File: config.mk
export PLATFORM = asap7
export DESIGN_NAME = seven_segment_scan_controller
export DESIGN_NICKNAME = d
export VERILOG_FILES = /design/src/rtl/seven_segment_scan_controller.sv
export SDC_FILE = /design/constraint.sdc
export NUM_CORES = 1
export LEC_CHECK = 0
export BUFFER_PORTS_ARGS = -buffer_cell BUFx2_ASAP7_75t_R
export CAP_MARGIN = 20
export CORE_UTILIZATION = 56
export CORNER = TC
export DETAILED_ROUTE_END_ITERATION = 8
export GPL_TIMING_DRIVEN = 0
export PLACE_DENSITY_LB_ADDON = 0.12
export SYNTH_ARGS = -nofsm -noshare
export SYNTH_HDL_FRONTEND = slang
export SYNTH_SLANG_ARGS = --single-unit
File: constraint.sdc
# times in ps, capacitances in fF
create_clock -name clk -period 350 [get_ports clk]
set_input_delay 70 -clock clk [delete_from_list [all_inputs] [get_ports clk]]
set_output_delay 70 -clock clk [all_outputs]
set_load 1 [all_outputs]
File: src/rtl/seven_segment_scan_controller.sv
// Seven-segment scan controller: time-multiplexes one external decoder across
// NUM_DIGITS digits. Each slot is a dark guard period followed by a lit period,
// and an optional leading-zero blank. New values are taken only at frame start.
module seven_segment_scan_controller #(
  parameter int unsigned NUM_DIGITS   = 4,
  parameter int unsigned REFRESH_DIV  = 1000,
  parameter int unsigned BLANK_CYCLES = 2
) (
  input  logic                    clk,
  input  logic                    rst,
  input  logic [4*NUM_DIGITS-1:0] Value_in,
  input  logic                    Load,
  input  logic                    Enable,
  input  logic                    Lz_suppress,
  output logic [3:0]              Binary_out,
  input  logic [6:0]              Seg_in,
  output logic [6:0]              Seg_out,
  output logic [NUM_DIGITS-1:0]   Digit_en,
  output logic                    Frame_done
);

  localparam int unsigned CntLim = (REFRESH_DIV > BLANK_CYCLES) ? REFRESH_DIV : BLANK_CYCLES;
  localparam int unsigned CntW   = (CntLim > 1) ? $clog2(CntLim) : 1;
  localparam int unsigned IdxW   = $clog2(NUM_DIGITS);

  localparam logic [CntW-1:0] BlankLast = CntW'(BLANK_CYCLES - 1);
  localparam logic [CntW-1:0] ShowLast  = CntW'(REFRESH_DIV - 1);
  localparam logic [IdxW-1:0] IdxLast   = IdxW'(NUM_DIGITS - 1);

  typedef enum logic [1:0] {StIdle, StBlank, StShow} state_e;

  state_e                  state_q;
  logic [CntW-1:0]         cnt_q;
  logic [IdxW-1:0]         idx_q;
  logic [4*NUM_DIGITS-1:0] shadow_q;
  logic [4*NUM_DIGITS-1:0] display_q;
  logic [4*NUM_DIGITS-1:0] next_frame;
  logic [NUM_DIGITS-1:0]   upper_zero;
  logic                    lz_dark;
  logic                    lit;

  // A Load coinciding with a frame boundary wins over the older shadow copy.
  assign next_frame = Load ? Value_in : shadow_q;

  // Scan FSM, slot counter, digit index, shadow/display registers and decoder input.
  always_ff @(posedge clk) begin
    if (rst) begin
      state_q    <= StIdle;
      cnt_q      <= '0;
      idx_q      <= '0;
      shadow_q   <= '0;
      display_q  <= '0;
      Binary_out <= '0;
    end else begin
      if (Load) shadow_q <= Value_in;
      if (!Enable) begin
        state_q <= StIdle;
        cnt_q   <= '0;
        idx_q   <= '0;
      end else begin
        unique case (state_q)
          StIdle: begin
            state_q    <= StBlank;
            cnt_q      <= '0;
            idx_q      <= '0;
            display_q  <= next_frame;
            Binary_out <= next_frame[3:0];
          end
          StBlank: begin
            if (cnt_q == BlankLast) begin
              state_q <= StShow;
              cnt_q   <= '0;
            end else begin
              cnt_q <= cnt_q + 1'b1;
            end
          end
          StShow: begin
            if (cnt_q == ShowLast) begin
              state_q <= StBlank;
              cnt_q   <= '0;
              if (idx_q == IdxLast) begin
                idx_q      <= '0;
                display_q  <= next_frame;
                Binary_out <= next_frame[3:0];
              end else begin
                idx_q      <= idx_q + 1'b1;
                Binary_out <= display_q[4*(int'(idx_q) + 1) +: 4];
              end
            end else begin
              cnt_q <= cnt_q + 1'b1;
            end
          end
          default: state_q <= StIdle;
        endcase
      end
    end
  end

  // upper_zero[k]: display nibbles k..NUM_DIGITS-1 are all zero.
  always_comb begin
    upper_zero = '0;
    upper_zero[NUM_DIGITS-1] = (display_q[4*NUM_DIGITS-1 -: 4] == 4'h0);
    for (int k = NUM_DIGITS - 2; k >= 0; k--) begin
      upper_zero[k] = upper_zero[k+1] & (display_q[4*k +: 4] == 4'h0);
    end
  end

  // Digit select and segment gating; Lz_suppress acts in the same cycle.
  always_comb begin
    lz_dark    = Lz_suppress && (idx_q != '0) && upper_zero[idx_q];
    lit        = (state_q == StShow) && !lz_dark;
    Digit_en   = lit ? (NUM_DIGITS'(1) << idx_q) : '0;
    Seg_out    = lit ? Seg_in : 7'h00;
    Frame_done = (state_q == StShow) && (cnt_q == ShowLast) && (idx_q == IdxLast);
  end

endmodule

==> flow_summary.ini, run 1 <==
[timing]
hold_violations = 0
rsz0062_at_grt = true
clock_skew_ps = 5.71
fmax_ghz = 2.86
drv_slew = 0
relSlewSlack_pct = 79.4
worst_pin_slew_ps = 65.9
setup_viol = 0
post-route-period-util_pct = 99.9
fin_crit_ps = 350
holdWs_ps = 36.9
fin_ws_ps = 0.320

[clock_tree]
cts_hold_buf = 0
cts_tree = built
path_clk_slew_ps = 43
htreeDepth = 2
ctsRootBufferMaster = BUFx2
clock_sinks = 46
cts_buffers = 5
clk_latency_ps = 56
clockBufferDepth = 2

[worst_setup_path]
r2r-end = display_q[5]
crit_chain = BUFx6f, INVx3, AND5x2, OAI21x1, AO32x2, AND2x2, BUFx3
criticalPathCategory = flip-flop to primary output
rr_worst_depth = 7
cp.arrival_ps = 280
path_buf_inv = 3
max_stage_delay_ps = 64
cp.required_ps = 280
critical-path-top-delay-family = flip-flops
rrSetupSlack_ps = 46
crit_slowest_cell = DFFHQNx1
cp_max_fo = 5
start_kind = flip-flop
rr_startpoint = cnt_q[6]
cp-end-kind = primary output

[placed_design]
numPortBuffers = 42
placed_area_um2 = 38.1
hpwl_um = 434
routabilityCongestion = 0.544
dp_worst_setup_slack_ps = 8.96
numPlacedInstances = 357

[global_route]
overflow = 0
grt_pass1_vias = 2351
grt_max_degree = 15
grt_usage_pct = 7.92
grt_first_pass_wirelength_um = 990

[final_layout]
multi_input_area_um2 = 17.4
fin_nets = 346
fin_util_pct = 70.1
regArea_um2 = 13.4
fillers = 306
layout-drive-gt1-share_pct = 48.3
fin_cells = 375
fin_area_um2 = 40.6
diodes = 0
area_growth_syn_to_layout_pct = 21.6

[detailed_routing]
wl_m4_um = 43
ant_nets = 0
totalWireLength_um = 591
route.detailed.drc = 0
vias_per_cell = 6.54
drt_iter0_markers = 33
wl_per_cell_um = 1.58
dr_wl_m3_um = 273
dr.pass1.iters = 3
wl_m2_um = 239
num_vias = 2451

[pwr]
switching_power_w = 0.0000825
seqPwrFrac_pct = 52.7
sw_frac_of_total_pct = 25.3
ir_drop_mv = 2.45
p_leak_nw = 37.9
combinationalPowerShare_pct = 17.2
powerDensity_nw_per_um2 = 8020
pwr-share-clk_pct = 30.0
p_int_w = 0.000243

[yosys]
yosysTopAreaCell = DFFHQNx1
synth_top_area_share_pct = 40.1
ys_ff_latch = 46
syn-cell-area_um2 = 33.4
yosysUniqueCellTypes = 27
syn_inst = 259
syn_nets = 287
synth_area_per_cell_um2 = 0.129
yosysMostFrequentCell = DFFHQNx1
synth_area_leaders = DFFHQNx1, NAND2x1, OA211x2
seq_area_frac_synth_pct = 40.1
synth_ff_type = DFFHQNx1
yosys-top-cells-count = DFFHQNx1, NAND2x1, BUFx2, AND2x2
yosysWarnings = 1
async_flop_share_pct = 0

[job]
maxCapViolCount = 0

[floorplanning]
fp.dieW_um = 9.72
initial_core_util_pct = 57.6
die_h_um = 9.72
io_pins = 44
die-area_um2 = 94.6
rows = 28
core_area_um2 = 58.0

[status]
status = complete, no violations

[min_path]
min_from = rst
hp-class = input pin to flip-flop
holdPathStages = 3
hold_end = display_q[12]
-- layout make-up --
type,count,share of cell area (%)
Multi-Input combinational cell,170,42.7
Sequential cell,46,33.0
Timing Repair Buffer,52,10.0
Buffer,26,5.96
Tap cell,56,4.02
Clock buffer,7,2.15
Inverter,17,1.94
Clock inverter,1,0.179
-- kinds of logic after synthesis --
family                    share of synthesized area (%)
DFF                                                40.1
xor gates and xnor gates                          0.480
buffers and inverters                              9.21
and+or+nand+nor                                    25.8
AOI/OAI and AO/OA                                  24.4
-- per-layer routing --
layer	vias up	global-route usage, %	share of wire, %
M1	1004	-	-
M2	1301	17.2	40
M3	105	15.1	46
M4	41	2.74	7.3
M5	0	3.74	5.8
M6	0	0	0
M7	-	0	0
-- state kept, by name (all words and copies together) (netlist names) --
name,flops
state_q,2
cnt_q,10
display_q,12
Binary_out,4
idx_q,2
shadow_q,16
-- power groups by stage --
stage	combinational, W	clock (W)	sequential [W]
3_3_place_gp	0.0000512	0	0.000180
4_1_cts	0.0000562	0.0000987	0.000172
3_5_place_dp	0.0000516	0	0.000180
5_1_grt	0.0000588	0.000103	0.000172
2_1_floorplan	0.0000414	0	0.000179
6_report	0.0000561	0.0000979	0.000172
-- worst register-to-register path: cells and delay by family, from the launching register on --
family | cells | stage delay (ps)
simple gates | 2 | 99
compound gates | 3 | 74
flops | 1 | 73
buf+inv | 2 | 49
-- worst max-delay path by stage --
stage,start,depth (start not counted),end
2_1_floorplan,state_q[1],6,Digit_en[0]
3_3_place_gp,state_q[1],7,Digit_en[0]
3_5_place_dp,state_q[1],7,Digit_en[2]
4_1_cts,idx_q[0],7,Seg_out[5]
5_1_grt,idx_q[0],7,Seg_out[4]
6_report,idx_q[0],7,Seg_out[5]
-- repair_timing --
item | 4_1_cts | 5_1_grt
setup buffers | 10 | 0
pin swaps | 10 | 1
endpoints found under the setup margin | 10 | 10
gates cloned | 1 | 0
hold endpoints to repair | 0 | 0
gates resized for setup | 20 | 2
-- layout by cell type, fill, tap and decap left out, drive strengths merged, types with 4 or more instances in the layout --
master	synthesis	routed
AND2	21	21
AND3	12	12
AND5	4	4
AO21	10	10
AO221	5	5
AOI21	8	8
BUF	27	85
DFFHQN	46	46
INV	17	18
NAND2	29	29
NOR2	7	7
OA21	17	17
OA211	17	17
OAI21	14	14
OR2	6	6
OR3	9	9
OR4	4	4
-- metrics by stage --
step,power [W],TNS (ps)
4_1_cts,0.000327,-5.04
5_1_grt,0.000334,-92.4
6_report,0.000326,0
3_5_place_dp,0.000231,0
2_1_floorplan,0.000220,0
3_3_place_gp,0.000231,0
Power figures use the tool's default switching activity.
==> run 2: changes to the inputs <==
--- a/config.mk
+++ b/config.mk
@@ -12,6 +12,7 @@
 export DETAILED_ROUTE_END_ITERATION = 8
 export GPL_TIMING_DRIVEN = 0
 export PLACE_DENSITY_LB_ADDON = 0.12
+export REMOVE_ABC_BUFFERS = 1
 export SYNTH_ARGS = -nofsm -noshare
 export SYNTH_HDL_FRONTEND = slang
 export SYNTH_SLANG_ARGS = --single-unit
==> run 2 against run 1 <==
Net effect: the run now ends with negative setup slack unresolved; sequential share of layout area up 2.2 points; total power down 2.5%; clock power about the same; via count down 6.4%; wire length down 6.3%; non-clock buffer count down 25; global-route usage down 0.59 points; die area unchanged.
==> flow_summary.ini, run 2 (synthesis gave the netlist of run 1 again) <==
[detailed_routing]
wl_m4_um = 43
ant_nets = 0
top_layer_used = M5
totalWireLength_um = 554
wl_per_cell_um = 1.58
drt_iter0_markers = 37
dr_wl_m3_um = 252
vias_per_cell = 6.55
num_vias = 2293
route.detailed.drc = 0
wl_m2_um = 240
dr.pass1.iters = 4

[placed_design]
placed_area_um2 = 35.9
hpwl_um = 396
routabilityCongestion = 0.548
numPortBuffers = 43
dp_worst_setup_slack_ps = 1.47

[final_layout]
layout-drive-gt1-share_pct = 44.9
fin_area_um2 = 38.2
largest_register_ffs = 16
reg_top3 = shadow_q: 16 flops, display_q: 12 flops, cnt_q: 10 flops
fin_util_pct = 65.8
diodes = 0
fillers = 321
max_flop_register = shadow_q
most-common-layout-cells = DFFHQNx1, BUFx2, NAND2x1
regArea_um2 = 13.4
layout_commonest_cell = DFFHQNx1
multi_input_area_um2 = 17.2
fin_nets = 321
area_growth_syn_to_layout_pct = 14.2

[worst_setup_path]
cp.arrival_ps = 284
crit_slowest_cell = DFFHQNx2
path_buf_inv = 2
critical-path-top-delay-family = flip-flops
cp.required_ps = 280
criticalPathCategory = flip-flop to primary output
start_kind = flip-flop
max_stage_delay_ps = 76
crit_chain = INVx2, AND5x1, OAI21x1, AO32x1, AND2x2, BUFx3
cp_max_fo = 5
cp-end-kind = primary output

[timing]
setup_viol = 9
relSlewSlack_pct = 39.1
fin_crit_ps = 354
finalSetupTns_ps = -25.1
drv_slew = 0
worst_pin_slew_ps = 195
rsz0062_at_grt = true
fmax_ghz = 2.83
post-route-period-util_pct = 101
fin_ws_ps = -3.86
hold_violations = 0
clock_skew_ps = 5.72

[clock_tree]
path_clk_slew_ps = 43
cts_tree = built
cts_buffers = 5
clockBufferDepth = 2
htreeDepth = 2
ctsRootBufferMaster = BUFx2
clk_latency_ps = 57
cts_hold_buf = 0
clock_sinks = 46

[status]
status = complete, but fails checks
violations = negative setup slack

[global_route]
grt_usage_pct = 7.33
grt_pass1_vias = 2062
overflow = 0
grt_first_pass_wirelength_um = 924
grt_max_degree = 25

[floorplanning]
core_area_um2 = 58.0
die_h_um = 9.72
fp.dieW_um = 9.72
io_pins = 44
rows = 28
die-area_um2 = 94.6
initial_core_util_pct = 57.6

[pwr]
p_leak_nw = 34.6
ir_drop_mv = 2.03
powerDensity_nw_per_um2 = 8320

[min_path]
hp-class = input pin to flip-flop

[job]
maxCapViolCount = 0
==> run 2: cell types whose count changed in the layout (fill, tap and decap cells not counted), moves of 2 or more <==
cell and change:
BUFx6f -4, DFFHQNx2 +2, DFFHQNx1 -2, BUFx3 -3
BUFx2 -17
==> run 2: per-layer routing <==
layer  GRT usage, %  vias up
M1                -      954
M2             17.5     1218
M3             13.1      101
M4             2.91       20
M5             2.37        0
M6                0        0
M7                0        -
==> run 2: cell type report <==
| class | count | area share, % |
|---|---|---|
| clock buffer | 7 | 2.29 |
| clock inverter | 1 | 0.191 |
| inverter | 17 | 2.10 |
| multi-input combinational | 170 | 45.0 |
| sequential | 46 | 35.2 |
| tap | 56 | 4.28 |
| timing repair buffer | 53 | 10.9 |
==> run 2: final timing paths <==
kind	depth (start not counted)	slack [ps]	endpoint	from
setup / recovery	6	-4	Seg_out[4]	idx_q[0]
hold / removal	2	39	shadow_q[11]	Value_in[11]
setup reg to reg	5	36	display_q[7]	cnt_q[1]
hold reg to reg	2	65	display_q[8]	display_q[8]
==> run 2: through the flow <==
stage               hold WS [ps]  instances  power [W]
global route                34.7        350   0.000326
CTS                         37.9        350   0.000319
finish                      38.7        350   0.000318
detailed placement          68.0        331   0.000225
global placement            67.2        331   0.000224
floorplan                   65.1        232   0.000213
==> run 2: report_power, final <==
group	leakage, nW	switching (W)	total (W)	internal, W
logic	23.0	0.0000223	0.0000478	0.0000255
clock network	1.20	0.0000508	0.0000976	0.0000468
registers	10.5	0.00000670	0.000172	0.000166
==> run 2: repair_timing <==
item                                    4_1_cts  5_1_grt
pin swaps                                    13        3
cloned                                        1        0
setup buffers                                10        0
endpoints found under the setup margin       22       10
gates resized for setup                      18        2
==> run 3: changes to the inputs <==
--- a/config.mk
+++ b/config.mk
@@ -7,8 +7,9 @@
 export LEC_CHECK = 0
 export BUFFER_PORTS_ARGS = -buffer_cell BUFx2_ASAP7_75t_R
 export CAP_MARGIN = 20
-export CORE_UTILIZATION = 56
+export CORE_UTILIZATION = 51
 export CORNER = TC
+export CTS_CLUSTER_DIAMETER = 15
 export DETAILED_ROUTE_END_ITERATION = 8
 export GPL_TIMING_DRIVEN = 0
 export PLACE_DENSITY_LB_ADDON = 0.12
==> constraint.sdc (replaced) <==
# times in ps, capacitances in fF
create_clock -name clk -period 325 [get_ports clk]
set_input_delay 65 -clock clk [delete_from_list [all_inputs] [get_ports clk]]
set_output_delay 65 -clock clk [all_outputs]
set_load 1 [all_outputs]
==> run 3 against run 2 <==
Net effect: the flow still finishes with violations (negative setup slack); largest cell class unchanged; count of clock-buffer cells in the layout rose by 1; clock power grew 23%; critical path depth shrank 1; critical path type unchanged; hold slack lost 4.7 ps; design area grew 2.5%; via count shrank 0.65%; global-route usage barely moved; cell count grew 2.3%; largest power group unchanged; utilization fell by 3.8 points.
==> flow_summary.ini, run 3 (synthesis gave the netlist of run 1 again) <==
[placed_design]
routabilityCongestion = 0.532
numPortBuffers = 43
numPlacedInstances = 333
hpwl_um = 399
dp_worst_setup_slack_ps = -25.1

[worst_setup_path]
cp-end-kind = primary output
criticalPathCategory = flip-flop to primary output
cp.arrival_ps = 284
cp_max_fo = 5
start_kind = flip-flop
cp.required_ps = 260

[clock_tree]
clk_latency_ps = 56
clockBufferDepth = 2
cts_buffers = 5
path_clk_slew_ps = 44
cts_hold_buf = 0
htreeDepth = 2
cts_tree = built
clock_sinks = 46
ctsRootBufferMaster = BUFx2

[timing]
setup_viol = 10
worst_pin_slew_ps = 194
fmax_ghz = 2.86
hold_violations = 0
drv_slew = 0
post-route-period-util_pct = 107
relSlewSlack_pct = 39.3
holdWs_ps = 34.0
fin_ws_ps = -24.0
finalSetupTns_ps = -229
fin_crit_ps = 349
clock_skew_ps = 5.28
rsz0062_at_grt = true

[final_layout]
max_flop_register = shadow_q
most-common-layout-cells = DFFHQNx1, BUFx2, NAND2x1
reg_top3 = shadow_q: 16 flops, display_q: 12 flops, cnt_q: 10 flops
fillers = 362
diodes = 0
fin_cells = 358
layout-drive-gt1-share_pct = 46.3
layout_commonest_cell = DFFHQNx1
area_growth_syn_to_layout_pct = 17.1
fin_nets = 327
largest_register_ffs = 16

[floorplanning]
core_area_um2 = 63.0
die-area_um2 = 102
rows = 29
die_h_um = 10.1
fp.dieW_um = 10.1
io_pins = 44
initial_core_util_pct = 53.0

[detailed_routing]
wl_per_cell_um = 1.58
totalWireLength_um = 565
top_layer_used = M5
wl_m4_um = 47
num_vias = 2278
drt_iter0_markers = 57
wl_m2_um = 246
ant_nets = 0
dr_wl_m3_um = 251
route.detailed.drc = 0
vias_per_cell = 6.36
dr.pass1.iters = 4

[global_route]
grt_usage_pct = 7.29
grt_pass1_vias = 2201
grt_max_degree = 25
overflow = 0
grt_first_pass_wirelength_um = 965

[pwr]
ir_drop_mv = 2.24
total_power_w = 0.000359
switching_power_w = 0.0000875
p_int_w = 0.000271
powerDensity_nw_per_um2 = 9170
sw_frac_of_total_pct = 24.4
pwr-share-clk_pct = 33.6
seqPwrFrac_pct = 51.8
p_leak_nw = 36.2
combinationalPowerShare_pct = 14.6

[status]
status = complete, but fails checks
violations = negative setup slack

[min_path]
hp-class = input pin to flip-flop

[job]
maxCapViolCount = 0
==> run 3: worst max-delay path, cell delays in order (launching register included) <==
cell      delay, ps
DFFHQNx2         77
OR2x2            34
AND3x4           30
AO32x2           43
AND2x2           24
BUFx3            17
==> run 3: final cells by class <==
type	instances	area, µm²	share of cell area [%]
Sequential cell	46	13.4	34.4
Timing Repair Buffer	59	4.71	12.0
Clock buffer	8	1.12	2.87
Tap cell	58	1.69	4.32
Multi-Input combinational cell	170	17.4	44.4
Inverter	17	0.787	2.01
==> run 3: what timing repair did <==
| item | in CTS | in global routing |
|---|---|---|
| pin swaps | 10 | 13 |
| endpoints found under the setup margin | 23 | 11 |
| setup buffers | 12 | 4 |
| resized for setup | 15 | 7 |
| cloned | 1 | 0 |
==> run 3: stage by stage <==
stage	instance area, µm²	util, %
5_1_grt	39.1	62.1
6_report	39.1	62.1
4_1_cts	38.4	61.0
3_5_place_dp	35.9	57.0
2_1_floorplan	31.1	-
3_3_place_gp	35.9	57.0
==> run 3: power groups by stage <==
stage / clock, W / combinational [W] / sequential, W
after floorplan: 0 / 0.0000359 / 0.000193
after global placement: 0 / 0.0000474 / 0.000194
final: 0.000120 / 0.0000524 / 0.000186
after CTS: 0.000121 / 0.0000519 / 0.000185
after detailed placement: 0 / 0.0000478 / 0.000194
after global routing: 0.000126 / 0.0000553 / 0.000186
==> run 3: path summary, 6_finish.rpt <==
| path | from | endpoint | slack [ps] | depth (start not counted) |
|---|---|---|---|---|
| worst max-delay path | idx_q[0] | Seg_out[2] | -24 | 5 |
| worst min-delay path | Value_in[14] | shadow_q[14] | 34 | 2 |
| worst max register to register | cnt_q[2] | display_q[13] | 20 | 5 |
| worst min register to register | display_q[9] | display_q[9] | 65 | 2 |
==> run 3: routing by layer <==
metal / track usage [%] / vias up
M1: - / 966
M2: 17.0 / 1191
M3: 13.5 / 101
M4: 2.68 / 20
M5: 2.49 / 0
M6: 0 / 0
M7: 0 / -
